--- src/rtl/wb_stage_buffered.sv ---
// Buffered write-back stage: in-order queue of MEM-stage results, paired with
// variable-latency load responses, retiring at most one register write per cycle.
module wb_stage_buffered #(
  parameter int DEPTH      = 4,
  parameter int REG_ADDR_W = 5,
  parameter int ZERO_DROP  = 1
) (
  input  logic                    clk,
  input  logic                    rst_n,
  input  logic                    in_valid,
  output logic                    in_ready,
  input  logic                    in_reg_write,
  input  logic                    in_is_load,
  input  logic [2:0]              in_dmem_info,
  input  logic [31:0]             in_alu_out,
  input  logic [REG_ADDR_W-1:0]   in_write_reg,
  input  logic                    mem_rsp_valid,
  input  logic [31:0]             mem_rsp_data,
  output logic                    reg_write,
  output logic [REG_ADDR_W-1:0]   write_reg_wb,
  output logic [31:0]             write_data,
  output logic [$clog2(DEPTH):0]  pend_count,
  output logic                    rsp_overflow
);
  localparam int PW = $clog2(DEPTH);
  localparam int CW = PW + 1;
  localparam logic [CW-1:0] FULL_CNT = CW'(DEPTH);
  localparam logic [CW-1:0] CNT_ONE  = CW'(1);
  localparam logic [PW-1:0] PTR_ONE  = PW'(1);

  logic                  r_q_rw   [DEPTH];
  logic                  r_q_ld   [DEPTH];
  logic [2:0]            r_q_info [DEPTH];
  logic [31:0]           r_q_alu  [DEPTH];
  logic [REG_ADDR_W-1:0] r_q_reg  [DEPTH];
  logic [31:0]           r_rb     [DEPTH];

  logic [PW-1:0]         r_wp, r_rp, r_rb_wp, r_rb_rp;
  logic [CW-1:0]         r_cnt, r_ld_cnt, r_rb_cnt;
  logic                  r_ovf;
  logic                  r_reg_write;
  logic [REG_ADDR_W-1:0] r_wreg;
  logic [31:0]           r_wdata;

  logic                  w_push, w_push_ld, w_pop, w_rsp_pop, w_rsp_push, w_rsp_drop;
  logic                  w_head_ld, w_wen;
  logic [CW-1:0]         w_ld_pend;
  logic [31:0]           w_hd_data;

  // Response word is big-endian: byte offset 0 lives in bits [31:24].
  function automatic logic [31:0] form_load(input logic [2:0] info, input logic [1:0] off,
                                            input logic [31:0] d);
    logic [15:0] h;
    logic [7:0]  b;
    h = off[1] ? d[15:0] : d[31:16];
    case (off)
      2'd0:    b = d[31:24];
      2'd1:    b = d[23:16];
      2'd2:    b = d[15:8];
      default: b = d[7:0];
    endcase
    if (info[1])      return d;
    else if (info[2]) return info[0] ? {16'b0, h} : {{16{h[15]}}, h};
    else              return info[0] ? {24'b0, b} : {{24{b[7]}}, b};
  endfunction

  function automatic logic [CW-1:0] upd_cnt(input logic [CW-1:0] c, input logic inc,
                                            input logic dec);
    case ({inc, dec})
      2'b10:   return c + CNT_ONE;
      2'b01:   return c - CNT_ONE;
      default: return c;
    endcase
  endfunction

  assign in_ready   = (r_cnt < FULL_CNT);
  assign w_push     = in_valid & in_ready;
  assign w_push_ld  = w_push & in_is_load;
  assign w_head_ld  = r_q_ld[r_rp];
  assign w_pop      = (r_cnt != '0) && (!w_head_ld || (r_rb_cnt != '0));
  assign w_rsp_pop  = w_pop & w_head_ld;
  // A load accepted this cycle already counts as outstanding for an arriving response.
  assign w_ld_pend  = r_ld_cnt + (w_push_ld ? CNT_ONE : '0);
  assign w_rsp_drop = mem_rsp_valid && ((w_ld_pend == r_rb_cnt) || (r_rb_cnt == FULL_CNT));
  assign w_rsp_push = mem_rsp_valid & ~w_rsp_drop;
  assign w_hd_data  = w_head_ld ? form_load(r_q_info[r_rp], r_q_alu[r_rp][1:0], r_rb[r_rb_rp])
                                : r_q_alu[r_rp];
  assign w_wen      = r_q_rw[r_rp] && !((ZERO_DROP != 0) && (r_q_reg[r_rp] == '0));

  always_ff @(posedge clk or negedge rst_n) begin
    if (!rst_n) begin
      r_wp        <= '0;
      r_rp        <= '0;
      r_rb_wp     <= '0;
      r_rb_rp     <= '0;
      r_cnt       <= '0;
      r_ld_cnt    <= '0;
      r_rb_cnt    <= '0;
      r_ovf       <= 1'b0;
      r_reg_write <= 1'b0;
      r_wreg      <= '0;
      r_wdata     <= '0;
    end else begin
      if (w_push)     r_wp    <= r_wp + PTR_ONE;
      if (w_pop)      r_rp    <= r_rp + PTR_ONE;
      if (w_rsp_push) r_rb_wp <= r_rb_wp + PTR_ONE;
      if (w_rsp_pop)  r_rb_rp <= r_rb_rp + PTR_ONE;
      r_cnt    <= upd_cnt(r_cnt, w_push, w_pop);
      r_ld_cnt <= upd_cnt(r_ld_cnt, w_push_ld, w_rsp_pop);
      r_rb_cnt <= upd_cnt(r_rb_cnt, w_rsp_push, w_rsp_pop);
      if (w_rsp_drop) r_ovf <= 1'b1;
      r_reg_write <= w_pop & w_wen;
      // Destination and data update even when the write enable is suppressed.
      if (w_pop) begin
        r_wreg  <= r_q_reg[r_rp];
        r_wdata <= w_hd_data;
      end
    end
  end

  // Payload storage carries no reset; occupancy is tracked by the counters above.
  always_ff @(posedge clk) begin
    if (w_push) begin
      r_q_rw[r_wp]   <= in_reg_write;
      r_q_ld[r_wp]   <= in_is_load;
      r_q_info[r_wp] <= in_dmem_info;
      r_q_alu[r_wp]  <= in_alu_out;
      r_q_reg[r_wp]  <= in_write_reg;
    end
    if (w_rsp_push) r_rb[r_rb_wp] <= mem_rsp_data;
  end

  assign reg_write    = r_reg_write;
  assign write_reg_wb = r_wreg;
  assign write_data   = r_wdata;
  assign pend_count   = r_cnt;
  assign rsp_overflow = r_ovf;
endmodule

--- config.mk ---
export PLATFORM = asap7
export DESIGN_NAME = wb_stage_buffered
export DESIGN_NICKNAME = d
export VERILOG_FILES = /design/src/rtl/wb_stage_buffered.sv
export SDC_FILE = /design/constraint.sdc
export NUM_CORES = 1
export LEC_CHECK = 0
export BUFFER_PORTS_ARGS = -buffer_cell BUFx4_ASAP7_75t_R
export CAP_MARGIN = 10
export CORE_MARGIN = 3
export CORE_UTILIZATION = 60
export CORNER = BC
export CTS_BUF_LIST = BUFx16f_ASAP7_75t_R
export CTS_CLUSTER_SIZE = 30
export DETAILED_ROUTE_END_ITERATION = 7
export MAX_ROUTING_LAYER = M5
export PLACE_DENSITY = 0.85
export SETUP_SLACK_MARGIN = 30.0
export SYNTH_ARGS = -nofsm -noshare
export SYNTH_HDL_FRONTEND = slang
export SYNTH_SLANG_ARGS = --single-unit
--- constraint.sdc ---
# times in ps, capacitances in fF
create_clock -name clk -period 560 [get_ports clk]
set_input_delay 112 -clock clk [delete_from_list [all_inputs] [get_ports clk]]
set_output_delay 112 -clock clk [all_outputs]
set_load 1 [all_outputs]
Yosys cells after proc, flatten, opt, wreduce, memory -nomap -nowiden

Memories as Yosys holds them, arrays and structs flattened.
Cells that the tools add are included.

$add $sub $neg: 11
$mul: 0
Divide/modulo/power cells: 0
$lt $le $gt $ge: 1
Equal/unequal tests: 10
Shifts and indexed selects: 0
Multiplexer cells: 15
Bitwise operators: 6
Reduce and logical (&&, ||, !) cells: 14

Operators by type and width:

| kind                | number |
|---|---|
| $mux 32             | 5 |
| $pmux 8 s3          | 1 |
| $pmux 3 s2          | 3 |
| $mux 16             | 1 |
| $add 3x1->3 const B | 3 |
| $sub 3x1->3 const B | 3 |
| $add 2x1->2 const B | 4 |
| $eq 2x1->1 const B  | 4 |
| $eq 2x2->1 const B  | 4 |
| $reduce_bool 2->1   | 3 |
| $reduce_bool 3->1   | 2 |
| $and 1x1->1         | 5 |
| $logic_not 5->1     | 1 |
| $mux 1              | 5 |
| $add 3x1->3         | 1 |
| $eq 3x3->1          | 1 |
| $eq 3x3->1 const B  | 1 |
| $logic_and 1x1->1   | 3 |
| $lt 3x3->1 const B  | 1 |
| $logic_not 1->1     | 2 |
| $logic_not 2->1     | 1 |
| $logic_or 1x1->1    | 2 |
| $not 1->1           | 1 |

Register bits: 56
Latch bits: 0
Memory bits (writable): 296
Memory bits (read-only): 0
Output and inout port bits: 43
Logic and storage cells: 74
Memories kept: 6

Memory list:

| memory   | words | bits a word | read ports | clocked after memory_dff | wr ports | line | RTL |
|---|---|---|---|---|---|---|---|
| r_q_alu  | 4     | 32          | 1          | 0                        | 1        | 34   | `logic [31:0] r_q_alu [DEPTH];` |
| r_rb     | 4     | 32          | 1          | 0                        | 1        | 36   | `logic [31:0] r_rb [DEPTH];` |
| r_q_reg  | 4     | 5           | 1          | 0                        | 1        | 35   | `logic [REG_ADDR_W-1:0] r_q_reg [DEPTH];` |
| r_q_info | 4     | 3           | 1          | 0                        | 1        | 33   | `logic [2:0] r_q_info [DEPTH];` |
| r_q_ld   | 4     | 1           | 1          | 0                        | 1        | 32   | `logic r_q_ld [DEPTH];` |
| r_q_rw   | 4     | 1           | 1          | 0                        | 1        | 31   | `logic r_q_rw [DEPTH];` |

Depth between registers and ports, before layout

Gate-level depths: netlist of the first run.

Depth in word-level cells: 12
Depth in mapped cells: 11
Mapped depth without buffers: 7

Least setup slack after synthesis of the first run

No wires, ideal clock.

Kind: input to register
Start point: in in_is_load
End point: mem r_rb[2][10]
Setup time: 15.0 ps
Arrival: 286.9 ps
Required time: 545.0 ps
Slack: 258.1 ps
Stages on the path: 9
Path buffers: 3
Cells stage by stage: AND3x2 > AND2x2 > AND5x1 > AO21x1 > BUFx3 > OR4x1 > BUFx3 > BUFx3 > OA21x2

Word-level cells in the longest chain between the ends: 10

RTL lines:

| item                         | line | RTL |
|---|---|---|
| start, declared              | 13   | `input logic in_is_load,` |
| $and 1x1->1                  | 78   | `assign w_push_ld = w_push & in_is_load;` |
| $mux 1                       | 83   | `assign w_ld_pend = r_ld_cnt + (w_push_ld ? CNT_ONE : '0);` |
| $add 3x1->3                  | 83   |  |
| $eq 3x3->1                   | 84   | `assign w_rsp_drop = mem_rsp_valid && ((w_ld_pend == r_rb_cnt) \|\| (r_rb_cnt == FULL_CNT));` |
| $logic_or 1x1->1             | 84   |  |
| $logic_and 1x1->1            | 84   |  |
| $not 1->1                    | 85   | `assign w_rsp_push = mem_rsp_valid & ~w_rsp_drop;` |
| $and 1x1->1                  | 85   |  |
| $mux 1                       | 130  | `if (w_rsp_push) r_rb[r_rb_wp] <= mem_rsp_data;` |
| $mux 1 (implied by the code) | 130  |  |
| end, declared                | 36   |  |

No other way between the ends.

Worst setup path in the final report of the first run

Start point: reg r_rp[1]
End point: reg r_wdata[2] (netlist: write_data[2])

Word-level cells in the longest chain between the ends: 7
Elaborated cells on any way between the ends: 16
Classes of those cells: eq/ne (2); mux (7); reduce/logical (4); memory (3)

RTL lines:

| item                               | line | RTL |
|---|---|---|
| start, declared                    | 38   | `logic [PW-1:0] r_wp, r_rp, r_rb_wp, r_rb_rp;` |
| start signal, assigned             | 105  | `if (w_pop) r_rp <= r_rp + PTR_ONE;` |
| $mem_v2 4x32                       | -    |  |
| $eq 2x2->1 (tied with other cells) | 56   | `case (off)` |
| $pmux 8 s3                         | 56   |  |
| $mux 32                            | 64   | `else return info[0] ? {24'b0, b} : {{24{b[7]}}, b};` |
| $mux 32                            | 63   | `else if (info[2]) return info[0] ? {16'b0, h} : {{16{h[15]}}, h};` |
| $mux 32                            | 62   | `if (info[1]) return d;` |
| $mux 32                            | 86   | `assign w_hd_data = w_head_ld ? form_load(r_q_info[r_rp], r_q_alu[r_rp][1:0], r_rb[r_rb_rp])` |
| end signal, assigned               | 116  | `r_wdata <= w_hd_data;` |
| end, declared                      | 43   | `logic [31:0] r_wdata;` |

Parallel ways exist; a longest one is shown, timed or not.
A chain may end at the register's enable or synchronous reset.

==> results of run 1 <==
[worst paths after layout]
kind / startpoint / to / slack [ps]
hold reg to reg: r_rb[1][16]$_DFFE_PP_ / r_rb[1][16]$_DFFE_PP_ / 44
hold / removal: r_rb[1][16]$_DFFE_PP_ / r_rb[1][16]$_DFFE_PP_ / 44
setup reg to reg: r_rp[1]$_DFFE_PN0P_ / write_data[2]$_DFFE_PN0P_ / 180
min in group asynchronous: rst_n / rsp_overflow$_DFFE_PN0P_ / 62
max in group asynchronous: rst_n / write_reg_wb[0]$_DFFE_PN0P_ / 446
setup / recovery: r_rp[1]$_DFFE_PN0P_ / write_data[2]$_DFFE_PN0P_ / 180
[through the flow]
| step | hold WS, ps | utilization |
|---|---|---|
| after global routing | 45.4 | 0.659 |
| final | 44.4 | 0.659 |
| after detailed placement | 43.8 | 0.641 |
| after floorplan | 43.0 | - |
| after global placement | 43.8 | 0.641 |
| after CTS | 44.4 | 0.659 |
[worst min-delay path, stage by stage, from the launching register on]
cell	delay (ps)
DFFHQNx1	38
NAND2x1	7
OA21x2	11
[cell usage after synthesis (10+ instances only)]
library cell	n
BUFx4f	10
AO21x1	220
AND2x2	45
DFFASRHQNx1	56
NOR2x1	176
XNOR2x2	18
DFFHQNx1	296
NAND2x1	253
OR4x1	44
INVx1	167
OR2x2	30
BUFx2	95
AND3x1	20
BUFx3	21
BUFx6f	12
OAI21x1	28
AO221x1	10
OA211x2	126
OA21x2	190
[metal layers]
layer,up-vias,global-route usage,wire [µm],part of all wire
M6,0,-,0,0
M1,6331,-,-,-
M4,114,0.0291,692,0.13
M7,-,-,0,0
M3,1037,0.169,2370,0.46
M2,8717,0.203,1850,0.36
M5,0,0.0246,228,0.044
[final cells by class]
cell class,count,area [µm²]
multi-input combinational,1212,118
clock buffer,20,6.42
tie,56,2.45
clock inverter,11,0.744
sequential,352,108
fill,1975,135
tap,146,4.26
timing repair buffer,139,14.3
inverter,169,7.44
[logic make-up after synthesis]
| group | share of synthesized area |
|---|---|
| buffers and inverters | 0.0790 |
| flip-flops | 0.438 |
| other | 0.000178 |
| AO/OA/AOI/OAI | 0.254 |
| AND/OR/NAND/NOR | 0.215 |
| XOR/XNOR | 0.0131 |
==> flow_metrics.tcl, run 1 <==
set metrics [dict create \
    outcome "complete, no violations" \
    grt_overflow 0 \
    holdPathStages 2 \
    synth_area_um2 245 \
    ys_seq_elements 352 \
    synth.avg_cell_area_um2 0.131 \
    ctsResizeCount 0 \
    yosysWarnings 1 \
    slew_headroom 0.184 \
    wl_per_cell_um 2.45 \
    crit_type "reg -> reg" \
    insertion_delay_ps 60 \
    slew_violations 0 \
    hold_viol 0 \
    arrival_ps 432 \
    fmax_mhz 2630 \
    start_util 0.618 \
    yosysSeqAreaShare 0.438 \
    dp_hpwl_um 3660 \
    placed_cell_area_um2 254 \
    numCtsBuffers 18 \
    yosysTopAreaCell "DFFHQNx1" \
    grt_pass1_vias 14600 \
    dp_slack_ps 157 \
    final_area_um2 262 \
    cts_tree "done" \
    final_cell_mix "296 x DFFHQNx1, 253 x NAND2x1, 220 x AO21x1, 190 x OA21x2, 176 x NOR2x1" \
    vias 16200 \
    critPathBufInv 2 \
    io_buffers 120 \
    io_pins 121 \
    final_cells 2105 \
    crit_cells 7 \
    area.growth.synth_to_final_pct 6.64 \
    async_reset_ff_frac 0.159 \
    max_cap_violations 0 \
    grt_max_degree 107 \
    min_period_ps 380 \
    antennaDiodeCount 0 \
    grt_util_all_layers 0.113 \
    grt_pass1_wl_um 7850 \
    finalSetupViolCount 0 \
    fin_tns_setup_ps 0 \
    die-area_um2 687 \
    path_clk_slew_ps 15 \
    worst_slack_ps 180 \
    endpoint_kind "flip-flop" \
    period_share 0.678 \
    cp_top_family "compound AO/OA/AOI/OAI gates" \
    yosysTopAreaCellShare 0.352 \
    htreeDepth 1 \
    min_path_type "reg -> reg" \
    cts-root-buf "BUFx16f" \
    placementRows 73 \
    ys.flop_type "DFFHQNx1" \
    netlist_top_cells_area "DFFHQNx1 35%, NAND2x1 9.0%, DFFASRHQNx1 8.7%" \
    cts.sinks 352 \
    drive_above_1_share 0.305 \
    clock_skew_ps 8.50 \
    postCtsHoldBufs 0 \
    rsz0062_at_grt "no" \
    reg2reg_depth 7 \
    synth_cell_type_count 43 \
    first_pass_iters 4 \
    postRouteAntennaNets 0 \
    vias_per_cell 7.70 \
    cp_cell_sequence "BUFx3 > OA211x2 > OAI21x1 > NAND2x1 > BUFx3 > OR4x1 > OA211x2" \
    cp_slowest_stage_delay_ps 66 \
    worst-path-max-fanout 45 \
    cp-start-kind "flip-flop" \
    fin_nets 2026 \
    routed_wl_um 5150 \
    dr.first_iter.drc_count 444 \
    clock_path_buffers 3 \
    die_h_um 26.2 \
    worst_slew_pin_slew_ps 261 \
    crit_required_ps 612 \
    postCtsSetupBuffers 0 \
    drc 0 \
    core_um2 397 \
    dieWidth_um 26.2 \
    dp_cells 2074 \
    synthCells 1873 \
    worst_path_max_delay_cell "NAND2x1" \
    gp_congestion 0.667 \
    layout_commonest_cell "DFFHQNx1" \
]
Power of run 1 is not shown: default switching activity piles up to over one toggle a cycle in this logic, so the estimate is an artifact.
==> run 2: changes to the inputs <==
- clock period: 560 -> 353 ps (I/O delays scaled with it)
==> flow_metrics.tcl, run 2 (synthesized netlist as in run 1, its figures left out) <==
set metrics [dict create \
    slew_headroom 0.566 \
    rsz0062_at_grt "no" \
    timing.hold.ws_ps 25.2 \
    path_clk_slew_ps 16 \
    drive_above_1_share 0.316 \
    endpoint_kind "flip-flop" \
    io_buffers 120 \
    utilization 0.669 \
    postCtsHoldBufs 0 \
    slew_violations 0 \
    clock_skew_ps 9.56 \
    vias_per_cell 7.71 \
    wl_m2_um 1940 \
    fmax_mhz 3190 \
    gp_congestion 0.661 \
    crit_type "reg -> reg" \
    wl_per_cell_um 2.44 \
    wl_m4_um 675 \
    htreeDepth 1 \
    dp_hpwl_um 3780 \
    worst_slew_pin_slew_ps 139 \
    insertion_delay_ps 62 \
    drc 0 \
    start_util 0.618 \
    cts-root-buf "BUFx16f" \
    core_um2 397 \
    grt_overflow 0 \
    vias 16500 \
    cts_tree "done" \
    min_path_type "in -> async" \
    outcome "complete, no violations" \
    postRouteAntennaNets 0 \
    first_pass_iters 4 \
    die-area_um2 687 \
    grt_pass1_wl_um 7980 \
    cp-start-kind "flip-flop" \
    final_cells 2138 \
    antennaDiodeCount 0 \
    numCtsBuffers 19 \
    die_h_um 26.2 \
    routed-wl-m3_um 2360 \
    fin_nets 2058 \
    placementRows 73 \
    worst-path-max-fanout 23 \
    min_period_ps 314 \
    dr.first_iter.drc_count 409 \
    max_cap_violations 0 \
    grt_max_degree 66 \
    area.growth.synth_to_final_pct 8.29 \
    dieWidth_um 26.2 \
    layout_commonest_cell "DFFHQNx1" \
    hold_viol 0 \
    fin_tns_setup_ps 0 \
    crit_required_ps 404 \
    nFillCells 1978 \
    clock_path_buffers 3 \
    arrival_ps 364 \
    finalSetupViolCount 0 \
    dp_cells 2103 \
    cts.sinks 352 \
    grt_pass1_vias 14500 \
    io_pins 121 \
    period_share 0.888 \
    final_cell_mix "296 x DFFHQNx1, 253 x NAND2x1, 220 x AO21x1, 190 x OA21x2, 176 x NOR2x1" \
    grt_util_all_layers 0.116 \
    routed_wl_um 5220 \
]
run 2: cell types whose count changed in the layout (fill, tap and decap cells not counted):
cell | before | now
BUFx6f | 7 | 24
BUFx3 | 12 | 26
INVx3 | 3 | 5
INVx6 | 2 | 0
CKINVDCx10 | 0 | 1
INVx1 | 170 | 171
INVx2 | 5 | 4
INVx4 | 0 | 1
run 2: metrics by stage:
step	cell area, µm²	setup WS [ps]
after CTS	265	36.5
after global routing	266	31.4
final	266	39.4
after global placement	258	35.3
after floorplan	248	92.5
after detailed placement	258	31.9
run 2: final timing paths:
path,start,end,slack (ps),depth (start not counted)
worst max-delay path,r_rp[1]$_DFFE_PN0P_,write_data[15]$_DFFE_PN0P_,39,8
worst min-delay path,rst_n,write_data[19]$_DFFE_PN0P_,25,1
worst max register to register,r_rp[1]$_DFFE_PN0P_,write_data[15]$_DFFE_PN0P_,39,8
worst min register to register,r_rb[1][12]$_DFFE_PP_,r_rb[1][12]$_DFFE_PP_,44,2
max in group asynchronous,rst_n,write_reg_wb[1]$_DFFE_PN0P_,284,1
min in group clk,mem_rsp_data[15],r_rb[0][15]$_DFFE_PP_,30,2
run 2: critical path: stages, from the launching register on:
cell and delay [ps]:
DFFASRHQNx1 69, INVx3 24, OA211x2 50, OAI21x1 37, NAND2x1 14, BUFx3 30, AO21x1 24, OR4x1 26
OA211x2 26
run 2: per-layer routing:
metal	part of all wire	up-vias	GRT usage
M7	0	-	-
M6	0	0	-
M5	0.046	0	0.0251
M4	0.13	127	0.0271
M3	0.45	1048	0.166
M2	0.37	8904	0.215
M1	-	6397	-
run 2: cell type report:
type	count	area, µm²	share of cell area
clock buffers	20	6.42	0.0242
clock inverters	13	1.06	0.00401
inverters	169	7.45	0.0281
multi-input cells	1212	118	0.446
flip-flops and latches	352	108	0.405
well taps	146	4.26	0.0160
tie cells	56	2.45	0.00922
repair buffers	170	18.0	0.0678
run 2: repair_timing:
item | 4_1_cts | 5_1_grt
setup buffers | 0 | 2
resized for setup | 0 | 1
endpoints found under the setup margin | 0 | 3
Power of run 2 is left out for the same reason.
==> run 3: changes to the inputs <==
- CORE_UTILIZATION: 60 -> 55
- PLACE_DENSITY: 0.85 -> 0.82
- clock period: 353 -> 280 ps (I/O delays scaled with it)
==> flow_metrics.tcl, run 3 (synthesized netlist as in run 1, its figures left out) <==
set metrics [dict create \
    outcome "complete, no violations" \
    dieWidth_um 27.1 \
    slew_headroom 0.487 \
    rr_endpoint "write_data[25]$_DFFE_PN0P_" \
    io_buffers 120 \
    grt_util_all_layers 0.109 \
    max_cap_violations 0 \
    reg2reg_depth 8 \
    cp-start-kind "flip-flop" \
    grt_busiest_layer "M2" \
    die_h_um 27.1 \
    worstSetupStartpoint "r_rp[0]$_DFFE_PN0P_" \
    min_period_ps 265 \
    period_share 0.948 \
    worst_slew_pin_slew_ps 164 \
    crit_required_ps 322 \
    die-area_um2 735 \
    arrival_ps 307 \
    io_pins 121 \
    min_path_type "in -> async" \
    dr.first_iter.drc_count 339 \
    vias 17000 \
    gp_congestion 0.635 \
    nFillCells 2144 \
    cts.sinks 352 \
    drive_above_1_share 0.351 \
    crit_type "reg -> reg" \
    vias_per_cell 7.70 \
    wl_per_cell_um 2.52 \
    groute.layer.m4.usage 0.0237 \
    final_cell_mix "296 x DFFHQNx1, 225 x NAND2x1, 218 x AO21x1, 190 x OA21x2, 175 x NOR2x1" \
    use_m3 0.166 \
    numCtsBuffers 19 \
    endpoint_kind "flip-flop" \
    first_pass_iters 4 \
    worst-path-max-fanout 72 \
    dp_cells 2129 \
    fmax_mhz 3770 \
    layout_commonest_cell "DFFHQNx1" \
    postRouteAntennaNets 0 \
    fin_nets 2113 \
    cts_tree "done" \
    dp_hpwl_um 3830 \
    placementRows 77 \
    grt_pass1_vias 14800 \
    utilization 0.629 \
    start_util 0.560 \
    clock_skew_ps 7.64 \
    postCtsHoldBufs 0 \
    grt_pass1_wl_um 8030 \
    m2_usage 0.196 \
    cts-root-buf "BUFx16f" \
    antennaDiodeCount 0 \
    placed_cell_area_um2 260 \
    path_clk_slew_ps 14 \
    rsz0062_at_grt "yes" \
    hold_viol 0 \
    final_cells 2202 \
    r2r_start "r_rp[0]$_DFFE_PN0P_" \
    finalSetupViolCount 0 \
    clock_path_buffers 3 \
    core_um2 438 \
    insertion_delay_ps 60 \
    grt_overflow 0 \
    area.growth.synth_to_final_pct 12.3 \
    routed_wl_um 5540 \
    htreeDepth 1 \
    slew_violations 0 \
    endpoint "write_data[25]$_DFFE_PN0P_" \
    final_area_um2 276 \
    fin_tns_setup_ps 0 \
    reg2reg_slack_ps 15 \
    drc 0 \
    grt_max_degree 73 \
]
-- run 3: cell count changes in the layout (fill, tap and decap cells not counted), moves of 7 or more --
cell,delta
BUFx4f,+7
BUFx12f,+8
BUFx6f,+7
BUFx3,+24
NAND2x2,+28
NAND2x1,-28
-- run 3: timing repair --
item,4_1_cts,5_1_grt
endpoints found under the setup margin,34,99
setup buffers,9,17
gates resized for setup,12,90
pin swaps,4,39
cloned,1,12
-- run 3: critical path, cell delays in order, from the launching register on --
cell	delay (ps)
DFFASRHQNx1	57
BUFx6f	24
BUFx4f	23
BUFx12f	23
NAND2x1	23
OA211x2	22
OR4x1	15
OA21x2	16
OA21x2	15
-- run 3: area by class of cell --
class,instances,area [µm²],area share
sequential,352,108,0.390
tap,154,4.49,0.0163
inverter,169,7.48,0.0271
clock buffer,19,6.09,0.0221
clock inverter,15,1.05,0.00381
tie,56,2.45,0.00889
multi-input combinational,1213,121,0.438
timing repair buffer,224,25.9,0.0939
-- run 3: how the worst min path moves through the flow --
stage | start | end | slack, ps | cells past startpoint
after floorplan | rst_n | pend_count[0]$_DFFE_PN0P_ | 39 | 0
after global placement | r_rb[1][15]$_DFFE_PP_ | r_rb[1][15]$_DFFE_PP_ | 44 | 2
after detailed placement | r_rb[1][10]$_DFFE_PP_ | r_rb[1][10]$_DFFE_PP_ | 44 | 2
after CTS | rst_n | write_data[16]$_DFFE_PN0P_ | 10 | 1
after global routing | rst_n | write_data[21]$_DFFE_PN0P_ | 8 | 1
final | rst_n | write_data[21]$_DFFE_PN0P_ | 8 | 1
-- run 3: through the flow --
stage	setup slack (ps)	hold slack, ps
2_1_floorplan	27.0	39.1
3_3_place_gp	9.69	44.0
3_5_place_dp	6.86	43.8
4_1_cts	26.6	10.0
5_1_grt	16.2	8.27
6_report	14.6	7.92
-- run 3: metal layers --
metal,share of wire,wire (µm)
M7,0,0
M6,0,0
M4,0.13,713
M5,0.034,186
M2,0.36,2020
M3,0.47,2620
Power of run 3 is left out for the same reason.
